### src/rtl/reg_alu_pipe_pkg.sv
// rtl/reg_alu_pipe_pkg.sv - shared op encodings and sizing helper for reg_alu_pipe
package reg_alu_pipe_pkg;

    localparam logic [1:0] OP_ADD = 2'b00;
    localparam logic [1:0] OP_SUB = 2'b01;
    localparam logic [1:0] OP_AND = 2'b10;
    localparam logic [1:0] OP_OR  = 2'b11;

    function automatic int nregs(input int addr_w);
        return 1 << addr_w;
    endfunction

endpackage

### src/rtl/reg_alu_pipe_if.sv
// rtl/reg_alu_pipe_if.sv - issue/operand/result bundle between sequencer and reg_alu_pipe
interface reg_alu_pipe_if #(
    parameter int DATA_W = 8,
    parameter int ADDR_W = 3
);
    logic              in_valid;
    logic              sel;
    logic              wr;
    logic [1:0]        op;
    logic [ADDR_W-1:0] rd_addr_a;
    logic [ADDR_W-1:0] rd_addr_b;
    logic [ADDR_W-1:0] wr_addr;
    logic [DATA_W-1:0] d_in;
    logic [DATA_W-1:0] d_out_a;
    logic [DATA_W-1:0] d_out_b;
    logic [DATA_W-1:0] result;
    logic              cout;
    logic              out_valid;

    modport master (
        output in_valid, sel, wr, op, rd_addr_a, rd_addr_b, wr_addr, d_in,
        input  d_out_a, d_out_b, result, cout, out_valid
    );

    modport slave (
        input  in_valid, sel, wr, op, rd_addr_a, rd_addr_b, wr_addr, d_in,
        output d_out_a, d_out_b, result, cout, out_valid
    );
endinterface

### src/rtl/reg_alu_pipe_alu_w.sv
// rtl/reg_alu_pipe_alu_w.sv - combinational DATA_W ALU (add, sub, and, or) with carry
module alu_w
    import reg_alu_pipe_pkg::*;
#(
    parameter int DATA_W = 8
) (
    input  logic [DATA_W-1:0] a,
    input  logic [DATA_W-1:0] b,
    input  logic [1:0]        op,
    output logic [DATA_W-1:0] y,
    output logic              carry
);

    logic [DATA_W:0] w_sum;

    always_comb begin
        w_sum = '0;
        y     = '0;
        carry = 1'b0;
        case (op)
            OP_ADD: begin
                w_sum = {1'b0, a} + {1'b0, b};
                y     = w_sum[DATA_W-1:0];
                carry = w_sum[DATA_W];
            end
            OP_SUB: begin
                // carry out of a + ~b + 1 is the no-borrow flag
                w_sum = {1'b0, a} + {1'b0, ~b} + {{DATA_W{1'b0}}, 1'b1};
                y     = w_sum[DATA_W-1:0];
                carry = w_sum[DATA_W];
            end
            OP_AND:  y = a & b;
            default: y = a | b;
        endcase
    end

endmodule

### src/rtl/reg_alu_pipe.sv
// rtl/reg_alu_pipe.sv - register file + ALU with registered issue, deferred write-back and forwarding
module reg_alu_pipe
    import reg_alu_pipe_pkg::*;
#(
    parameter int DATA_W = 8,
    parameter int ADDR_W = 3
) (
    input  logic           clk,
    input  logic           reset,
    reg_alu_pipe_if.slave  bus
);

    localparam int NREGS = nregs(ADDR_W);

    logic [DATA_W-1:0] r_regs [NREGS];
    logic              r_pend_valid;
    logic [ADDR_W-1:0] r_pend_addr;
    logic [DATA_W-1:0] r_pend_data;

    logic [DATA_W-1:0] r_d_out_a;
    logic [DATA_W-1:0] r_d_out_b;
    logic [DATA_W-1:0] r_result;
    logic              r_cout;
    logic              r_out_valid;

    logic [DATA_W-1:0] w_a;
    logic [DATA_W-1:0] w_b;
    logic [DATA_W-1:0] w_y;
    logic              w_carry;
    logic [DATA_W-1:0] w_wdata;

    // The pending write is not yet in the array, so reads of its address take it directly
    assign w_a = (r_pend_valid && (r_pend_addr == bus.rd_addr_a)) ? r_pend_data : r_regs[bus.rd_addr_a];
    assign w_b = (r_pend_valid && (r_pend_addr == bus.rd_addr_b)) ? r_pend_data : r_regs[bus.rd_addr_b];

    alu_w #(.DATA_W(DATA_W)) u_alu (
        .a     (w_a),
        .b     (w_b),
        .op    (bus.op),
        .y     (w_y),
        .carry (w_carry)
    );

    assign w_wdata = bus.sel ? w_y : bus.d_in;

    always_ff @(posedge clk) begin
        if (reset) begin
            for (int i = 0; i < NREGS; i++) begin
                r_regs[i] <= '0;
            end
            r_pend_valid <= 1'b0;
            r_pend_addr  <= '0;
            r_pend_data  <= '0;
            r_d_out_a    <= '0;
            r_d_out_b    <= '0;
            r_result     <= '0;
            r_cout       <= 1'b0;
            r_out_valid  <= 1'b0;
        end else begin
            if (r_pend_valid) begin
                r_regs[r_pend_addr] <= r_pend_data;
            end
            r_out_valid <= bus.in_valid;
            if (bus.in_valid) begin
                r_d_out_a    <= w_a;
                r_d_out_b    <= w_b;
                r_result     <= w_wdata;
                if (bus.sel) begin
                    r_cout <= w_carry;
                end
                r_pend_valid <= bus.wr;
                r_pend_addr  <= bus.wr_addr;
                r_pend_data  <= w_wdata;
            end else begin
                r_pend_valid <= 1'b0;
            end
        end
    end

    assign bus.d_out_a   = r_d_out_a;
    assign bus.d_out_b   = r_d_out_b;
    assign bus.result    = r_result;
    assign bus.cout      = r_cout;
    assign bus.out_valid = r_out_valid;

endmodule

### src/flat_wrapper.sv
// flat-port wrapper written by rule: the top's interface ports become plain ports
module reg_alu_pipe_flat import reg_alu_pipe_pkg::*;
#(
    parameter int DATA_W = 8,
    parameter int ADDR_W = 3
)
  (clk, reset, bus_in_valid, bus_sel, bus_wr, bus_op, bus_rd_addr_a, bus_rd_addr_b, bus_wr_addr, bus_d_in, bus_d_out_a, bus_d_out_b, bus_result, bus_cout, bus_out_valid);
  reg_alu_pipe_if #(.DATA_W(DATA_W), .ADDR_W(ADDR_W)) bus_i ();
  input  logic clk;
  input  logic reset;
  input wire logic [$bits(bus_i.in_valid)-1:0] bus_in_valid;
  input wire logic [$bits(bus_i.sel)-1:0] bus_sel;
  input wire logic [$bits(bus_i.wr)-1:0] bus_wr;
  input wire logic [$bits(bus_i.op)-1:0] bus_op;
  input wire logic [$bits(bus_i.rd_addr_a)-1:0] bus_rd_addr_a;
  input wire logic [$bits(bus_i.rd_addr_b)-1:0] bus_rd_addr_b;
  input wire logic [$bits(bus_i.wr_addr)-1:0] bus_wr_addr;
  input wire logic [$bits(bus_i.d_in)-1:0] bus_d_in;
  output wire logic [$bits(bus_i.d_out_a)-1:0] bus_d_out_a;
  output wire logic [$bits(bus_i.d_out_b)-1:0] bus_d_out_b;
  output wire logic [$bits(bus_i.result)-1:0] bus_result;
  output wire logic [$bits(bus_i.cout)-1:0] bus_cout;
  output wire logic [$bits(bus_i.out_valid)-1:0] bus_out_valid;
  assign bus_i.in_valid = bus_in_valid;
  assign bus_i.sel = bus_sel;
  assign bus_i.wr = bus_wr;
  assign bus_i.op = bus_op;
  assign bus_i.rd_addr_a = bus_rd_addr_a;
  assign bus_i.rd_addr_b = bus_rd_addr_b;
  assign bus_i.wr_addr = bus_wr_addr;
  assign bus_i.d_in = bus_d_in;
  assign bus_d_out_a = bus_i.d_out_a;
  assign bus_d_out_b = bus_i.d_out_b;
  assign bus_result = bus_i.result;
  assign bus_cout = bus_i.cout;
  assign bus_out_valid = bus_i.out_valid;
  reg_alu_pipe #(.DATA_W(DATA_W), .ADDR_W(ADDR_W)) u_core (.clk(clk), .reset(reset), .bus(bus_i));
endmodule
### config.mk
export PLATFORM = asap7
export DESIGN_NAME = reg_alu_pipe_flat
export DESIGN_NICKNAME = d
export VERILOG_FILES = /design/src/rtl/reg_alu_pipe_pkg.sv /design/src/rtl/reg_alu_pipe_if.sv /design/src/rtl/reg_alu_pipe_alu_w.sv /design/src/rtl/reg_alu_pipe.sv /design/src/flat_wrapper.sv
export SDC_FILE = /design/constraint.sdc
export NUM_CORES = 1
export LEC_CHECK = 0
export BUFFER_PORTS_ARGS = -buffer_cell BUFx2_ASAP7_75t_R
export CORE_MARGIN = 2
export CORE_UTILIZATION = 46
export CORNER = BC
export DETAILED_ROUTE_END_ITERATION = 8
export PLACE_DENSITY = 0.68
export SLEW_MARGIN = 20
export SYNTH_ARGS = -nofsm -noshare
export SYNTH_HDL_FRONTEND = slang
export SYNTH_SLANG_ARGS = --single-unit
export TNS_END_PERCENT = 50
### constraint.sdc
# times in ps, capacitances in fF
create_clock -name clk -period 570 [get_ports clk]
set_input_delay 114 -clock clk [delete_from_list [all_inputs] [get_ports clk]]
set_output_delay 114 -clock clk [all_outputs]
set_load 1 [all_outputs]
==> metrics.cfg, run 1 <==
[placed_design]
place.detailed.hpwl_um = 1590
io_buffers = 49
pre_cts_slack_ps = 37.9
place_area_um2 = 99.1
gp_congestion = 0.597

[critical_path]
path_delay_family = compound AO/OA/AOI/OAI gates
rr_worst_depth = 16
critPathArrivalTime_ps = 525
critPathKind = input pin to flip-flop
end_kind = flip-flop
crit_path_max_incr_delay_ps = 56
timing.rr.start = u_core.r_pend_addr[1]
critPathBufInv = 3
cp_max_fo = 14
required_ps = 620
crit_slowest_cell = OR4x1
r2r_end = u_core.bus.result[7]
cp-start-kind = input pin
cp.depth = 17
rrSetupSlack_ps = 108
crit_path_cell_trace = BUFx2 -> XNOR2x2 -> OR4x1 -> INVx1 -> OA31x2 -> NOR2x1 -> AO221x1 -> OA211x2 -> NAND2x1 -> OA21x2 -> MAJx2 -> FAx1 -> INVx1 -> AO221x1 -> OR3x1 -> OA211x2 -> OA21x2

[logic_synthesis]
ys.flop_type = DFFHQNx1
ys_ff_latch = 94
ys_types = 41
yosys_warnings = 1
yosysSeqAreaShare = 0.283
synth_area_per_cell_um2 = 0.121
syn-num-nets = 828
async_flop_share = 0
synth_cells = 800
synth_top_area_frac = 0.283
yosys.area.top_type = DFFHQNx1
yosys-top-cells-area = DFFHQNx1 (28%), OR3x1 (11%), OA211x2 (10%)
synthesis.area_um2 = 96.9

[final_layout]
num_antenna_cells = 0
fin_area_um2 = 101
multiInputGateArea_um2 = 60.3
area_delta_synth_final_pct = 4.21
mostFrequentLayoutCell = OR3x1
drive_above_1_share = 0.314
finalNetCount = 831
ff_latch_area_um2 = 27.4
n_fill_cell = 1117
final_cell_mix = OR3x1 (117), NAND2x1 (97), DFFHQNx1 (94), OA211x2 (87), INVx1 (82)

[run]
drv_cap = 0

[routing]
drtPass1Iterations = 4
drt_iter0_drc = 328
via_per_inst = 7.89
ant_nets = 0
drc = 0
routedWlPerCell_um = 2.38
vias = 7210
postRouteWirelength_um = 2180

[power_and_ir_drop]
power_frac_seq = 0.454
pwr-share-comb = 0.288
p_leak_nw = 63.0
clkPwrFrac = 0.258
vdd_drop_max_mv = 1.92
power.internal_mw = 0.402
p_per_area_mw_per_mm2 = 5910
swShare = 0.327
power.switching_mw = 0.195

[min_path]
worstHoldStart = u_core.r_regs[1][2]
hp-class = flip-flop to flip-flop
hold_depth = 2
hold_end = u_core.r_regs[1][2]

[timing]
skew_ps = 3.55
rsz0062_at_grt = false
max_clock_freq_mhz = 2100
fin_hold_ws_ps = 43.2
setup_viol = 0
period_needed_ps = 475
final_max_slew_viol_count = 0
finalCritPeriodShare = 0.834
finalSetupTns_ps = 0
worst_slack_ps = 94.8
worst_pin_slew_ps = 180
max_slew_margin = 0.437
hold_viol = 0

[clocking]
cts-root-buf = BUFx4
numClockSinks = 94
cts_resized = 0
clkTransAtPathRegs_ps = 22
cts_setup_buffers = 0
cts_tree = built
cts_htree_levels = 3
clock_path_buffers = 2
cts_buffers = 9
postCtsHoldBufs = 0
clk_latency_ps = 50

[grt]
grt_use_total = 0.0742
overflow = 0
grt_pass1_vias = 6194
grt_max_degree = 68
grt_pass1_wl_um = 3320

[die]
core_um2 = 206
start_util = 0.470
dieArea_um2 = 343
rows = 53
fp.dieH_um = 18.5
pin_count = 50
die_w_um = 18.5

[outcome]
status = finished, final reports clean

synthesized netlist by cell type, types with 3 or more instances:
master and instances:
AND2x2 16, AND3x1 19, AO21x1 18, AO221x1 6, AO22x1 3, AO31x2 14, AO32x1 5, AOI211x1 3
AOI21x1 4, BUFx2 49, BUFx3 9, BUFx4f 3, BUFx6f 5, DFFHQNx1 94, FAx1 4, INVx1 82
MAJx2 9, NAND2x1 97, NOR2x1 22, NOR3x1 6, OA211x2 87, OA21x2 11, OA22x2 5, OA31x2 6
OAI21x1 65, OR2x2 13, OR3x1 117, XNOR2x1 3, XNOR2x2 9
metrics by stage:
step / std cells / power [mW] / util
final: 914 / 0.597 / 0.490
after floorplan: 800 / 0.431 / -
after global placement: 898 / 0.451 / 0.480
after CTS: 914 / 0.597 / 0.490
after detailed placement: 898 / 0.451 / 0.480
after global routing: 914 / 0.613 / 0.490
layout make-up:
class                           instances  share of cell area
Clock buffer                           11              0.0126
Tap cell                              106              0.0306
Sequential cell                        94               0.271
Clock inverter                          5             0.00678
Timing Repair Buffer                   58              0.0443
Multi-Input combinational cell        555               0.597
Inverter                               85              0.0377
worst register-to-register path: stages (launching register included):
cell and delay (ps):
DFFHQNx1 71, XNOR2x2 37, OR4x1 57, INVx1 29, OA31x2 35, NOR2x1 16, AO221x1 25, OA211x2 32
NAND2x1 11, OA21x2 17, MAJx2 18, FAx1 27, INVx1 8, AO221x1 21, OR3x1 19, OA211x2 25
OA21x2 17
logic make-up (layout without fill, tap and decap cells):
family	count (synthesis)	after routing	share of synthesized area
AO/OA/AOI/OAI	231	231	0.303
adder cells (fa/ha/maj)	13	13	0.0206
buffers and inverters	151	159	0.0954
flip-flops	94	94	0.283
XOR/XNOR	15	15	0.0254
AND/OR/NAND/NOR	296	296	0.273
routing by layer:
| layer | track usage | routed length (um) | vias to the layer above | share of wire |
|---|---|---|---|---|
| M2 | 0.182 | 920 | 3934 | 0.42 |
| M1 | - | - | 2787 | - |
| M4 | 0.0193 | 192 | 46 | 0.088 |
| M3 | 0.145 | 1020 | 443 | 0.47 |
| M5 | 0.0134 | 44 | 0 | 0.020 |
| M6 | 0 | 0 | 0 | 0 |
| M7 | 0 | 0 | - | 0 |
power by group through the flow:
stage | clock network [mW] | registers (mW) | logic [mW]
2_1_floorplan | 0 | 0.270 | 0.161
3_3_place_gp | 0 | 0.281 | 0.170
3_5_place_dp | 0 | 0.281 | 0.171
4_1_cts | 0.156 | 0.271 | 0.171
5_1_grt | 0.162 | 0.272 | 0.179
6_report | 0.154 | 0.271 | 0.172
how the worst max path moves through the flow:
stage / from / to / slack [ps]
after floorplan: bus_rd_addr_a[0] / u_core.bus.result[7] / 99
after global placement: bus_rd_addr_b[2] / u_core.bus.result[7] / 41
after detailed placement: bus_rd_addr_b[2] / u_core.bus.result[7] / 38
after CTS: bus_rd_addr_b[2] / u_core.bus.result[7] / 97
after global routing: bus_rd_addr_b[2] / u_core.bus.result[7] / 87
final: bus_rd_addr_b[2] / u_core.bus.result[7] / 95
state kept, by name (all words and copies together), names as in the netlist:
| name | count |
|---|---|
| u_core.bus.cout | 1 |
| u_core.bus.d_out_a | 8 |
| u_core.bus.d_out_b | 8 |
| u_core.bus.out_valid | 1 |
| u_core.bus.result | 8 |
| u_core.r_pend_addr | 3 |
| u_core.r_pend_valid | 1 |
| u_core.r_regs | 64 |
Note: power is estimated with default switching activity, not from simulation.
==> run 2, diff against run 1 <==
PLACE_DENSITY = 0.71   (was 0.68)
clock period = 420 ps   (was 570 ps; I/O delays follow)
==> metrics.cfg, run 2 (synthesized netlist as in run 1, its figures left out) <==
[outcome]
status = finished, final reports clean

[power_and_ir_drop]
p_per_area_mw_per_mm2 = 7580
finalPower_mw = 0.809
vdd_drop_max_mv = 2.56
p_leak_nw = 68.9

[routing]
routedWlPerCell_um = 2.20
via_per_inst = 7.55
postRouteWirelength_um = 2150
route.m4.wl_um = 175
drt_iter0_drc = 237
drt-m2-wl_um = 920
vias = 7385
drtPass1Iterations = 4
ant_nets = 0
drc = 0
wl_m3_um = 1020

[placed_design]
place_inst = 964
place.detailed.hpwl_um = 1660
gp_congestion = 0.597
place_area_um2 = 105
io_buffers = 49
pre_cts_slack_ps = -30.6

[critical_path]
cp-start-kind = flip-flop
r2r_end = u_core.bus.result[7]
required_ps = 470
crit_path_cell_trace = XNOR2x2 -> OR4x1 -> BUFx6f -> BUFx6f -> NOR2x1 -> AO31x2 -> AO32x1 -> AO221x1 -> OA211x2 -> NOR2x1 -> OA21x2 -> MAJx2 -> FAx1 -> INVx1 -> AO221x1 -> OR3x1 -> OA211x2 -> OA21x2
crit_slowest_cell = DFFHQNx1
rrSetupSlack_ps = 18
critPathArrivalTime_ps = 451
critPathKind = flip-flop to flip-flop
timing.rr.start = u_core.r_pend_addr[2]
rr_worst_depth = 18
crit_start = u_core.r_pend_addr[2]
crit_path_end = u_core.bus.result[7]
crit_path_max_incr_delay_ps = 49
cp_max_fo = 8
end_kind = flip-flop

[clocking]
cts_setup_buffers = 0
cts_htree_levels = 3
clock_path_buffers = 2
postCtsHoldBufs = 0
clk_latency_ps = 50
clkTransAtPathRegs_ps = 23
cts-root-buf = BUFx4
cts_resized = 0
cts_buffers = 9
cts_tree = built
numClockSinks = 94

[final_layout]
area_delta_synth_final_pct = 10.1
drive_above_1_share = 0.365
finalNetCount = 897
final_cells = 978
fin_util = 0.517
mostFrequentLayoutCell = OR3x1
fin_area_um2 = 107
final_cell_mix = OR3x1 (117), NAND2x1 (97), DFFHQNx1 (94), OA211x2 (87), INVx1 (82)
regMostFlops = u_core.r_regs
largest_reg_flops = 64
num_antenna_cells = 0

[timing]
hold_viol = 0
period_needed_ps = 402
skew_ps = 3.64
setup_viol = 0
fin_hold_ws_ps = 42.8
finalSetupTns_ps = 0
max_slew_margin = 0.638
rsz0062_at_grt = false
worst_slack_ps = 18.5
worst_pin_slew_ps = 116
final_max_slew_viol_count = 0
finalCritPeriodShare = 0.956
max_clock_freq_mhz = 2490

[grt]
grt_max_degree = 48
grt_use_total = 0.0752
overflow = 0
grt_pass1_wl_um = 3370
grt_pass1_vias = 6455

[min_path]
hp-class = input pin to flip-flop
hold_depth = 2

[die]
rows = 53
fp.dieH_um = 18.5
die_w_um = 18.5
start_util = 0.470
pin_count = 50
dieArea_um2 = 343
core_um2 = 206

[run]
drv_cap = 0

## run 2: cell count changes in the layout (fill, tap and decap cells not counted)
cell / previous run / this run
BUFx3: 7 / 64
BUFx6f: 2 / 11
BUFx12: 1 / 0
BUFx4f: 1 / 0
CKINVDCx5p33: 1 / 0
INVx3: 3 / 4
INVx5: 1 / 0
INVx6: 1 / 2
## run 2: final cells by class
class,instances,area (um2)
well taps,106,3.09
inverters,85,3.81
repair buffers,124,10.8
clock inverters,5,0.452
fillers,1092,99.6
flip-flops and latches,94,27.4
clock buffers,9,0.919
multi-input cells,555,60.3
## run 2: worst max-delay path, delay by kind of cell (launching register included)
family | cells | cell delay, ps
flops | 1 | 49
fa+ha+maj | 2 | 49
compound gates | 8 | 168
buf+inv | 3 | 39
simple gates | 4 | 65
xor+xnor | 1 | 29
## run 2: worst min path at each step
stage                     slack [ps]           startpoint                   to
after floorplan                   42  u_core.r_regs[0][1]  u_core.r_regs[0][1]
after global placement            43  u_core.r_regs[0][4]  u_core.r_regs[0][4]
after detailed placement          43  u_core.r_regs[0][3]  u_core.r_regs[0][3]
after CTS                         40               bus_wr  u_core.r_pend_valid
after global routing              40               bus_wr  u_core.r_pend_valid
final                             43               bus_wr  u_core.r_pend_valid
## run 2: where the power goes
part	internal [mW]	switching, mW	total, mW
logic	0.136	0.127	0.263
clock network	0.0601	0.125	0.185
registers	0.346	0.0148	0.361
## run 2: per-layer routing
metal	vias to the layer above	GRT usage	part of all wire
M7	-	0	0
M3	394	0.145	0.47
M1	2918	-	-
M2	4037	0.190	0.43
M5	0	0.0144	0.019
M6	0	0	0
M4	36	0.0152	0.081
==> run 3, diff against run 2 <==
CELL_PAD_IN_SITES_DETAIL_PLACEMENT = 0   (was not set)
CELL_PAD_IN_SITES_GLOBAL_PLACEMENT = 1   (was not set)
CORE_UTILIZATION = 44   (was 46)
MAX_ROUTING_LAYER = M5   (was not set)
PLACE_DENSITY = 0.82   (was 0.71)
SKIP_LAST_GASP = 1   (was not set)
==> metrics.cfg, run 3 (synthesized netlist as in run 1, its figures left out) <==
[outcome]
status = finished, final reports clean

[critical_path]
rr_worst_depth = 17
crit_start = u_core.r_pend_addr[0]
rrSetupSlack_ps = 18
end_kind = flip-flop
required_ps = 471
cp_max_fo = 9
critPathKind = flip-flop to flip-flop
cp-start-kind = flip-flop
crit_path_end = u_core.bus.result[7]
r2r_end = u_core.bus.result[7]
critPathArrivalTime_ps = 454
timing.rr.start = u_core.r_pend_addr[0]

[power_and_ir_drop]
p_leak_nw = 69.6
finalPower_mw = 0.838
p_per_area_mw_per_mm2 = 7750
vdd_drop_max_mv = 2.47

[clocking]
cts_setup_buffers = 0
cts-root-buf = BUFx4
cts_htree_levels = 3
cts_resized = 0
postCtsHoldBufs = 0
clkTransAtPathRegs_ps = 25
numClockSinks = 94
cts_buffers = 9
clk_latency_ps = 52
cts_tree = built
clock_path_buffers = 2

[timing]
skew_ps = 4.05
worst_slack_ps = 17.7
finalCritPeriodShare = 0.958
rsz0062_at_grt = false
setup_viol = 0
max_slew_margin = 0.633
max_clock_freq_mhz = 2490
final_max_slew_viol_count = 0
period_needed_ps = 402
worst_pin_slew_ps = 118
hold_viol = 0

[grt]
overflow = 0
grt_pass1_vias = 6449
grt_max_degree = 44
grt_pass1_wl_um = 3380
grt_use_total = 0.0940

[routing]
vias = 7316
drtPass1Iterations = 4
routedWlPerCell_um = 2.22
drt_iter0_drc = 208
drc = 0
ant_nets = 0
via_per_inst = 7.42
postRouteWirelength_um = 2180

[die]
pin_count = 50
rows = 54
dieArea_um2 = 355
die_w_um = 18.8
start_util = 0.451
core_um2 = 215
fp.dieH_um = 18.8

[placed_design]
io_buffers = 49
place_inst = 970
pre_cts_slack_ps = -26.6
place_area_um2 = 106
place.detailed.hpwl_um = 1700
gp_congestion = 0.644

[final_layout]
drive_above_1_share = 0.369
mostFrequentLayoutCell = OR3x1
largest_reg_flops = 64
finalNetCount = 901
area_delta_synth_final_pct = 11.6
fin_area_um2 = 108
regMostFlops = u_core.r_regs
final_cells = 986
num_antenna_cells = 0
final_cell_mix = OR3x1 (117), NAND2x1 (97), DFFHQNx1 (94), OA211x2 (87), INVx1 (82)

[run]
drv_cap = 0

[min_path]
hp-class = input pin to flip-flop

-- run 3: cell count changes in the layout (fill, tap and decap cells not counted), sizes merged --
cell     previous run  this run
BUF               133       138
CKINVDC             0         3
INV                90        88
-- run 3: per-layer routing --
layer  vias to the layer above  wire length, um  global-route usage
M7                           -                0                   -
M6                           0                0                   -
M5                           0               48              0.0148
M4                          40              151              0.0158
M3                         342             1040               0.142
M2                        4005              942               0.177
M1                        2929                -                   -
-- run 3: where the power goes --
part           switching [mW]  internal [mW]  leakage, nW  total (mW)
sequential             0.0137          0.346         15.4       0.360
combinational           0.128          0.137         52.8       0.265
clock                   0.140         0.0728         1.40       0.213
-- run 3: metrics by stage --
step / TNS, ps / utilization / hold slack [ps]
finish: 0 / 0.503 / 40.5
global route: 0 / 0.503 / 37.5
detailed placement: -38.8 / 0.492 / 42.6
global placement: -35.2 / 0.492 / 42.5
CTS: 0 / 0.503 / 38.6
floorplan: -20.6 / - / 41.8
-- run 3: area by class of cell --
| class | instances | area, um2 |
|---|---|---|
| fill | 1130 | 107 |
| clock inverter | 6 | 1.33 |
| sequential | 94 | 27.4 |
| inverter | 85 | 3.81 |
| tap | 108 | 3.15 |
| clock buffer | 10 | 1.04 |
| timing repair buffer | 128 | 11.1 |
| multi-input combinational | 555 | 60.3 |
-- run 3: worst min-delay path by stage --
stage / startpoint / to / slack (ps) / depth (start not counted)
finish: bus_wr / u_core.r_pend_valid / 40 / 2
CTS: bus_wr / u_core.r_pend_valid / 39 / 2
global placement: u_core.r_regs[5][2] / u_core.r_regs[5][2] / 42 / 2
detailed placement: u_core.r_regs[1][1] / u_core.r_regs[1][1] / 43 / 2
global route: bus_wr / u_core.r_pend_valid / 37 / 2
floorplan: u_core.r_regs[0][1] / u_core.r_regs[0][1] / 42 / 2
-- run 3: critical path: stages, from the launching register on --
cell and delay, ps:
DFFHQNx1 56, XNOR2x2 31, OR4x1 29, BUFx6f 17, BUFx6f 14, AO31x2 15, AO32x1 24, AO221x1 21
OA211x2 30, NAND2x1 9, OA21x2 17, MAJx2 18, FAx1 27, INVx1 8, AO221x1 21, OR3x1 18
OA211x2 25, OA21x2 17
